$ cat src/rtl/alu_result_writeback_arbiter.sv
// Merges the four ALU result streams (add, fti, itf, mul) onto the single register-file write port.
// Each channel has its own FIFO. A round-robin arbiter drains the FIFOs into one registered output.
module alu_result_writeback_arbiter #(
  parameter int DATA_WIDTH          = 32,
  parameter int REGISTER_ADDR_WIDTH = 8,
  parameter int FIFO_DEPTH          = 4
) (
  input  logic                           clock,
  input  logic                           reset,
  input  logic                           add_result_valid,
  input  logic [DATA_WIDTH-1:0]          add_result_data,
  input  logic [REGISTER_ADDR_WIDTH-1:0] add_result_user,
  output logic                           add_result_ready,
  input  logic                           fti_result_valid,
  input  logic [DATA_WIDTH-1:0]          fti_result_data,
  input  logic [REGISTER_ADDR_WIDTH-1:0] fti_result_user,
  output logic                           fti_result_ready,
  input  logic                           itf_result_valid,
  input  logic [DATA_WIDTH-1:0]          itf_result_data,
  input  logic [REGISTER_ADDR_WIDTH-1:0] itf_result_user,
  output logic                           itf_result_ready,
  input  logic                           mul_result_valid,
  input  logic [DATA_WIDTH-1:0]          mul_result_data,
  input  logic [REGISTER_ADDR_WIDTH-1:0] mul_result_user,
  output logic                           mul_result_ready,
  output logic                           writeback_valid,
  output logic [DATA_WIDTH-1:0]          writeback_data,
  output logic [REGISTER_ADDR_WIDTH-1:0] writeback_user,
  input  logic                           writeback_ready,
  input  logic                           clear_overflow,
  output logic [3:0]                     overflow,
  output logic                           busy,
  output logic [1:0]                     dbg_rr_ptr
);

  localparam int AW = $clog2(FIFO_DEPTH);
  localparam int EW = DATA_WIDTH + REGISTER_ADDR_WIDTH;
  localparam logic [AW:0] PTR_ONE = 1;

  // Handshake: a writeback transfer happens on a rising edge where valid and ready are both 1.
  // While valid=1 and ready=0, data, user and valid hold. The ALU inputs cannot stall, so their ready is always 1.
  logic [3:0]            w_in_valid;
  logic [EW-1:0]         w_in_entry [4];
  logic [EW-1:0]         r_mem [4][FIFO_DEPTH];
  logic [AW:0]           r_wr_ptr [4];
  logic [AW:0]           r_rd_ptr [4];
  logic [3:0]            w_empty, w_full, w_push, w_pop, w_drop;
  logic [EW-1:0]         w_head;
  logic [1:0]            r_rr_ptr, w_grant, w_scan;
  logic                  w_grant_valid, w_load;
  logic                  r_wb_valid;
  logic [DATA_WIDTH-1:0] r_wb_data;
  logic [REGISTER_ADDR_WIDTH-1:0] r_wb_user;
  logic [3:0]            r_overflow;

  assign add_result_ready = 1'b1;
  assign fti_result_ready = 1'b1;
  assign itf_result_ready = 1'b1;
  assign mul_result_ready = 1'b1;

  assign w_in_valid    = {mul_result_valid, itf_result_valid, fti_result_valid, add_result_valid};
  assign w_in_entry[0] = {add_result_data, add_result_user};
  assign w_in_entry[1] = {fti_result_data, fti_result_user};
  assign w_in_entry[2] = {itf_result_data, itf_result_user};
  assign w_in_entry[3] = {mul_result_data, mul_result_user};

  assign w_load = !r_wb_valid || writeback_ready;

  always_comb begin
    w_empty = '0;
    w_full  = '0;
    for (int c = 0; c < 4; c++) begin
      w_empty[c] = (r_wr_ptr[c] == r_rd_ptr[c]);
      w_full[c]  = (r_wr_ptr[c][AW] != r_rd_ptr[c][AW]) &&
                   (r_wr_ptr[c][AW-1:0] == r_rd_ptr[c][AW-1:0]);
    end
  end

  // Scan from the furthest candidate back to the pointer, so the nearest non-empty channel wins.
  always_comb begin
    w_grant_valid = 1'b0;
    w_grant       = '0;
    w_scan        = '0;
    for (int k = 3; k >= 0; k--) begin
      w_scan = r_rr_ptr + 2'(k);
      if (!w_empty[w_scan]) begin
        w_grant       = w_scan;
        w_grant_valid = 1'b1;
      end
    end
  end

  always_comb begin
    w_pop  = '0;
    w_push = '0;
    w_drop = '0;
    for (int c = 0; c < 4; c++) begin
      w_pop[c]  = w_load && w_grant_valid && (w_grant == 2'(c));
      w_push[c] = w_in_valid[c] && (!w_full[c] || w_pop[c]);
      w_drop[c] = w_in_valid[c] && w_full[c] && !w_pop[c];
    end
  end

  assign w_head = r_mem[w_grant][r_rd_ptr[w_grant][AW-1:0]];

  always_ff @(posedge clock or negedge reset) begin
    if (!reset) begin
      for (int c = 0; c < 4; c++) begin
        r_wr_ptr[c] <= '0;
        r_rd_ptr[c] <= '0;
      end
      r_rr_ptr   <= '0;
      r_wb_valid <= 1'b0;
      r_wb_data  <= '0;
      r_wb_user  <= '0;
      r_overflow <= '0;
    end else begin
      for (int c = 0; c < 4; c++) begin
        if (w_push[c]) begin
          r_mem[c][r_wr_ptr[c][AW-1:0]] <= w_in_entry[c];
          r_wr_ptr[c] <= r_wr_ptr[c] + PTR_ONE;
        end
        if (w_pop[c]) r_rd_ptr[c] <= r_rd_ptr[c] + PTR_ONE;
      end
      // A drop in the same cycle as a clear leaves the flag set.
      r_overflow <= (clear_overflow ? 4'b0000 : r_overflow) | w_drop;
      if (w_load) begin
        if (w_grant_valid) begin
          r_wb_valid <= 1'b1;
          r_wb_data  <= w_head[EW-1:REGISTER_ADDR_WIDTH];
          r_wb_user  <= w_head[REGISTER_ADDR_WIDTH-1:0];
          r_rr_ptr   <= w_grant + 2'd1;
        end else begin
          r_wb_valid <= 1'b0;
        end
      end
    end
  end

  assign writeback_valid = r_wb_valid;
  assign writeback_data  = r_wb_data;
  assign writeback_user  = r_wb_user;
  assign overflow        = r_overflow;
  assign busy            = (|(~w_empty)) || r_wb_valid;
  assign dbg_rr_ptr      = r_rr_ptr;

endmodule

$ cat config.mk
export PLATFORM = asap7
export DESIGN_NAME = alu_result_writeback_arbiter
export DESIGN_NICKNAME = d
export VERILOG_FILES = /design/src/rtl/alu_result_writeback_arbiter.sv
export SDC_FILE = /design/constraint.sdc
export NUM_CORES = 1
export LEC_CHECK = 0
export BUFFER_PORTS_ARGS = -buffer_cell BUFx4_ASAP7_75t_R
export CAP_MARGIN = 20
export CORE_MARGIN = 3
export CORE_UTILIZATION = 35
export CORNER = TC
export CTS_CLUSTER_SIZE = 24
export DETAILED_ROUTE_END_ITERATION = 8
export HOLD_SLACK_MARGIN = 8.0
export PLACE_DENSITY = 0.56
export SKIP_CTS_REPAIR_TIMING = 1
export SYNTH_ARGS = -nofsm -noshare
export SYNTH_HDL_FRONTEND = slang
export SYNTH_SLANG_ARGS = --single-unit
$ cat constraint.sdc
# times in ps, capacitances in fF
create_clock -name clock -period 400 [get_ports clock]
set_clock_uncertainty 5 [all_clocks]
set_input_delay 120 -clock clock [delete_from_list [all_inputs] [get_ports clock]]
set_output_delay 120 -clock clock [all_outputs]
set_load 1 [all_outputs]
# After elaboration in Yosys (flattened, before gate mapping)
# Memories as Yosys holds them, arrays and structs flattened.
# Index checks and enable logic that the tools add are counted.
# totals
mem_count	1
wordCells	150
ramBits	640
ff_bits	71
# op_classes
eq_ne	15
muxes	40
reduce_logical	47
bitwise	8
order_cmp	14
add_sub_neg	12
# memory_table
name	words	word_bits	read_ports	rd_clocked_by_memory_dff	write_ports	line_no	text
r_mem	4	160	1	0	4	44	logic [EW-1:0] r_mem [4][FIFO_DEPTH];
# op_table
op	n
$mux W160	4
$demux W40 S2	4
$mux W40	6
$bmux W40 S2	1
$logic_and A1 B1 Y1	29
$add A3 B1 Y3 const B	8
$ge A3 B3 Y1 const B	6
$not A2 Y3	6
$mux W1	13
$eq A3 B3 Y1	4
$lt A2 B3 Y1 const B	4
$lt A3 B1 Y1 const B	4
$mux W2	6
$logic_not A1 Y1	9
$bmux W1 S2	4
$eq A2 B2 Y1	4
$bmux W3 S2	1
$logic_or A1 B1 Y1	6
$add A2 B1 Y2 const B	2
$add A2 B2 Y2 const B	2
$eq A2 B2 Y1 const B	2
$mux W4	1
$ne A1 B1 Y1	4
$not A4 Y4	1
5 further kinds	5

# Longest topological paths before layout
# Gate-level depths: netlist of run 1.
# depth
ltp_word	15
depth_mapped	13
ltp_nobuf	8

# Least setup slack after synthesis of run 1
# OpenSTA, ideal clock, no wires.
# synth_timing
path_kind	flip-flop to flip-flop
startpoint	register r_rd_ptr[6] (netlist bit)
endpoint	memory r_mem[0][0] (netlist bit)
path_stages_with_launch	13
path_slack_ps	-40.9
setup_ps	17.5
required_time_ps	377.5
arrival_time_ps	418.4
path_cell_list	DFFASRHQNx1 XOR2x2 OR3x1 OA33x2 BUFx6f AND2x4 BUFx6f OA31x2 OR5x1 BUFx6f BUFx12f NAND2x1 OA21x2
# synth_lines
element	line_no	text
start, declared	46	logic [AW:0] r_rd_ptr [4];
start signal, assigned by index	123	if (w_pop[c]) r_rd_ptr[c] <= r_rd_ptr[c] + PTR_ONE;
end, declared	44	

# Worst setup path after layout of run 1
# layout_timing
startpoint	register r_rd_ptr[9] (netlist bit)
endpoint	output port busy
# layout_between
elab_chain_len	4
# layout_lines
element	line_no	text
$eq A3 B3 Y1	73	w_empty[c] = (r_wr_ptr[c] == r_rd_ptr[c]);
$not A4 Y4	144	assign busy = (|(~w_empty)) || r_wb_valid;
$reduce_or A4 Y1	144	
$logic_or A1 B1 Y1	144	
end, declared	32	output logic busy,
# Every way passes these cells.

==> flow_summary.json, run 1 <==
{
  "first_global_vias": 29392,
  "routabilityCongestion": 0.579,
  "io-pin-count": 220,
  "slowest_stage": "DFFASRHQNx1",
  "min_path_cells": 2,
  "ant_nets": 0,
  "place_ws_ps": -33.9,
  "rsz0062_at_grt": "yes",
  "crit_required_ps": 275,
  "worstMarginPinSlew_ps": 103,
  "track_usage": 0.0843,
  "crit_arrival_ps": 353,
  "max_slew_margin": 0.677,
  "start_util": 0.355,
  "drive_gt1_frac": 0.470,
  "cp_cell_sequence": "XOR2x2, OR3x1, OR4x1, BUFx3, OR2x2, BUFx6f",
  "worst_setup_path_startpoint": "r_rd_ptr[9]",
  "insertion_delay_ps": 103,
  "wl_per_cell_um": 3.40,
  "hold_ws_ps": 41.8,
  "m3_length_um": 6860,
  "ff2ff_path_depth": 14,
  "yosys-top-cells-area": "DFFHQNx1 39%, NAND2x1 13%, OA21x2 11%",
  "grt_pass1_wl_um": 19400,
  "insertedDiodeCount": 0,
  "path_clk_slew_ps": 21,
  "hpwl_um": 10200,
  "rows": 136,
  "violations": "setup timing",
  "r2r-end": "writeback_user[0]",
  "hold_viol_final": 0,
  "cts_made_buffers": 42,
  "synth_top_area_share": 0.386,
  "grt_max_degree": 56,
  "synth.avg_cell_area_um2": 0.139,
  "die_width_um": 43.2,
  "portBuffers": 215,
  "status": "finished, violations left",
  "dieArea_mm2": 0.00187,
  "synthCells": 3475,
  "placed_cell_area_um2": 543,
  "routed_wl_um": 14800,
  "cts_buffer_depth": 3,
  "areaGrowthSynthToFinish_pct": 24.7,
  "fin_area_um2": 604,
  "cts_tree": "done",
  "fillers": 6547,
  "max_stage_delay_ps": 64,
  "routed_via_density": 8.05,
  "synth-async-reset-ratio": 0.0999,
  "slew_violations": 0,
  "ys_ff_latch": 711,
  "wl_m2_um": 5980,
  "htreeDepth": 2,
  "endpoint_kind": "output port",
  "reg2reg_from": "r_wr_ptr[8]",
  "yosysSeqAreaShare": 0.441,
  "max_freq_ghz": 2.09,
  "yosysUniqueCellTypes": 41,
  "ff2ff_setup_slack_ps": -65,
  "wl_m4_um": 1310,
  "ys_warn_count": 1,
  "path_class": "reg -> out",
  "cap_violations": 0,
  "first_pass_iters": 4,
  "finalSetupViolCount": 691,
  "worstSetupEndpoint": "busy",
  "root_buffer": "BUFx8",
  "crit_path_max_fanout": 3,
  "drt_drc_violations_left": 0,
  "cts_sinks": 711,
  "core_region_area_mm2": 0.00136,
  "hold_path_class": "in -> reg",
  "ys.flop_type": "DFFHQNx1",
  "synth_largest_area_cell": "DFFHQNx1",
  "layout_min_cycle_time_ps": 478,
  "layout.nets": 4149,
  "fin_crit_sh": 1.20,
  "finalWorstSetupSlack_ps": -78.4,
  "fin_util": 0.443,
  "grt-ovfl-total": 0,
  "drt_iter0_markers": 728,
  "num_vias": 35062,
  "start_kind": "flip-flop",
  "synth_area_um2": 484,
  "die_h_um": 43.2
}
worst min-delay path by stage:
| stage | from | slack [ps] | to |
|---|---|---|---|
| CTS | itf_result_data[29] | 32 | r_mem[2][77] |
| global placement | r_mem[0][52] | 60 | r_mem[0][52] |
| floorplan | r_mem[3][40] | 58 | r_mem[3][40] |
| global route | fti_result_user[6] | 31 | r_mem[1][46] |
| detailed placement | r_mem[0][10] | 60 | r_mem[0][10] |
| finish | fti_result_user[4] | 42 | r_mem[1][44] |
registers in the layout, indices dropped and copies added, names as in the netlist:
name,flops
r_wr_ptr,12
r_mem,640
r_rd_ptr,12
writeback_user,8
writeback_data,32
overflow,4
dbg_rr_ptr,2
writeback_valid,1
layer usage:
metal | global-route usage | vias to the layer above | share of wire
M2 | 0.207 | 20232 | 0.40
M3 | 0.157 | 1681 | 0.46
M5 | 0.0252 | 0 | 0.043
M4 | 0.0235 | 238 | 0.089
M6 | 0 | 0 | 0
M1 | - | 12911 | -
M7 | 0 | - | 0
stage by stage:
stage / TNS (ps) / cells
after global routing: -31310 / 4353
after CTS: -12657 / 4235
after global placement: -8837 / 4160
after floorplan: -9146 / 3549
after detailed placement: -9697 / 4160
final: -27059 / 4353
cell usage after synthesis, types with 4 or more instances:
cell type	number
OA21x2	526
OA31x2	4
AND2x2	127
AND3x1	93
AO32x1	40
NAND2x1	693
AO21x1	362
OA222x2	41
BUFx3	46
XOR2x2	15
BUFx2	253
AO222x2	40
AOI21x1	81
OA22x2	39
BUFx12f	8
INVx1	65
AOI221x1	42
OR5x1	8
BUFx6f	4
OR3x1	8
OAI21x1	84
DFFHQNx1	640
DFFASRHQNx1	71
AO22x1	6
XNOR2x2	21
NOR2x1	125
OR4x1	9
cell type report:
class                      count  area (µm²)  area share
clock buffer                  69        16.8      0.0277
clock inverter                 6       0.758     0.00126
inverter                      65        2.87     0.00476
multi-input combinational   2385         259       0.428
sequential                   711         214       0.354
tap                          341        9.94      0.0165
tie                           75        3.28     0.00543
timing repair buffer         701        98.0       0.162
cells by family after synthesis:
kind of cell / synth area share
simple gates: 0.197
flops: 0.441
xor+xnor: 0.0119
other cells: 0.0000904
buf+inv: 0.0583
compound gates: 0.292
worst max-delay path, delay by kind of cell, from the launching register on:
family                 cells  cell delay, ps
AND/OR/NAND/NOR            3             105
flip-flops                 1              64
buffers and inverters      2              41
XOR/XNOR                   1              38
placed cells by master (no fill, tap or decap), types with 84 or more instances in the layout:
master and instances:
AND2x2 126, AND3x1 91, AO21x1 361, BUFx12f 117
BUFx3 162, BUFx4 234, BUFx6f 156, DFFHQNx1 640
NAND2x1 439, NAND2x2 255, NOR2x1 102, OA21x2 526
OAI21x1 84
Power of run 1 is left out: the tool's default activity adds up to more than one toggle a clock period on the data nets, which glitch-free logic cannot reach.
==> run 2, diff against run 1 <==
Settings changed: RECOVER_POWER set to 100.
==> flow_summary.json, run 2 (synthesis results as in run 1) <==
{
  "portBuffers": 215,
  "cap_violations": 0,
  "cts_tree": "done",
  "routed_wl_um": 14800,
  "max_slew_margin": 0.569,
  "cts_sinks": 711,
  "crit_arrival_ps": 353,
  "cts_made_buffers": 42,
  "grt_max_degree": 56,
  "routabilityCongestion": 0.579,
  "hold_ws_ps": 41.8,
  "finalSetupViolCount": 691,
  "crit_required_ps": 275,
  "rsz0062_at_grt": "yes",
  "largest_reg_flops": 640,
  "core_region_area_mm2": 0.00136,
  "wl_m2_um": 5990,
  "path_class": "reg -> out",
  "grt-ovfl-total": 0,
  "layout.nets": 4149,
  "finalWorstSetupSlack_ps": -78.4,
  "track_usage": 0.0843,
  "placed_cell_area_um2": 543,
  "seq_area_um2": 214,
  "num_vias": 35081,
  "htreeDepth": 2,
  "routed_via_density": 8.06,
  "first_global_vias": 29392,
  "wl_per_cell_um": 3.40,
  "final_common_cell": "DFFHQNx1",
  "first_pass_iters": 4,
  "hold_path_class": "in -> reg",
  "slew_violations": 0,
  "crit_path_max_fanout": 3,
  "start_kind": "flip-flop",
  "ant_nets": 0,
  "cts_buffer_depth": 3,
  "drive_gt1_frac": 0.470,
  "status": "finished, violations left",
  "hold_viol_final": 0,
  "max_stage_delay_ps": 64,
  "start_util": 0.355,
  "fin_crit_sh": 1.20,
  "path_clk_slew_ps": 21,
  "layout_min_cycle_time_ps": 478,
  "drt_iter0_markers": 734,
  "dieArea_mm2": 0.00187,
  "violations": "setup timing",
  "insertion_delay_ps": 103,
  "die_width_um": 43.2,
  "io-pin-count": 220,
  "max_freq_ghz": 2.09,
  "fin_area_um2": 604,
  "grt_pass1_wl_um": 19400,
  "rows": 136,
  "drt_drc_violations_left": 0,
  "multiInputGateArea_um2": 259,
  "die_h_um": 43.2,
  "worstMarginPinSlew_ps": 138,
  "cp_cell_sequence": "XOR2x2, OR3x1, OR4x1, BUFx3, OR2x2, BUFx6f",
  "fillers": 6549,
  "m3_length_um": 6860,
  "layout_common_cells": "640 x DFFHQNx1, 526 x OA21x2, 439 x NAND2x1",
  "insertedDiodeCount": 0,
  "hpwl_um": 10200,
  "endpoint_kind": "output port",
  "root_buffer": "BUFx8",
  "slowest_stage": "DFFASRHQNx1",
  "areaGrowthSynthToFinish_pct": 24.7,
  "crit_family": "simple AND/OR/NAND/NOR gates",
  "worst-path-buf-inv": 2,
  "wl_m4_um": 1310
}
-- run 2: changes by cell type in the layout (fill, tap and decap cells not counted) --
cell | before | now
BUFx3 | 162 | 159
BUFx4 | 234 | 233
BUFx2 | 10 | 15
BUFx6f | 156 | 155
-- run 2: layout make-up --
| type | count | share of cell area |
|---|---|---|
| multi-input combinational | 2385 | 0.428 |
| sequential | 711 | 0.354 |
| timing repair buffer | 701 | 0.162 |
| clock buffer | 69 | 0.0278 |
| tap | 341 | 0.0165 |
| tie | 75 | 0.00544 |
| inverter | 65 | 0.00476 |
| clock inverter | 6 | 0.00126 |
-- run 2: final timing paths --
| kind | start | end | slack [ps] | cells after the start |
|---|---|---|---|---|
| setup / recovery | r_rd_ptr[9] | busy | -78 | 6 |
| hold / removal | fti_result_user[4] | r_mem[1][44] | 42 | 2 |
| setup reg to reg | r_wr_ptr[8] | writeback_user[0] | -65 | 14 |
| hold reg to reg | r_mem[0][29] | r_mem[0][29] | 60 | 2 |
| max in group asynchronous | reset | writeback_user[5] | 257 | 2 |
| min in group asynchronous | reset | r_wr_ptr[3] | 68 | 2 |
-- run 2: per-layer routing --
layer / share of wire / GRT usage
M4: 0.089 / 0.0235
M3: 0.46 / 0.157
M6: 0 / 0
M5: 0.043 / 0.0252
M7: 0 / 0
M2: 0.40 / 0.207
-- run 2: worst register-to-register path, stage delays in order, from the launching register on --
cell         delay (ps)
DFFASRHQNx1          65
XOR2x2               35
OR3x1                32
BUFx3                23
OA33x2               51
NAND2x2              21
BUFx6f               22
BUFx6f               19
BUFx12f              20
AOI211x1             22
OR3x1                39
INVx3                26
BUFx6f               26
BUFx12f              17
AOI221x1             31
-- run 2: per-stage QoR --
step                      std cells  setup TNS [ps]  setup WS, ps  utilization
final                          4353          -27130         -78.4        0.442
after global routing           4353          -31365         -95.3        0.442
after CTS                      4235          -12657          -101        0.411
after detailed placement       4160           -9697         -33.9        0.398
after global placement         4160           -8837         -34.2        0.398
after floorplan                3549           -9146         -29.8            -
Power of run 2 is left out for the same reason.
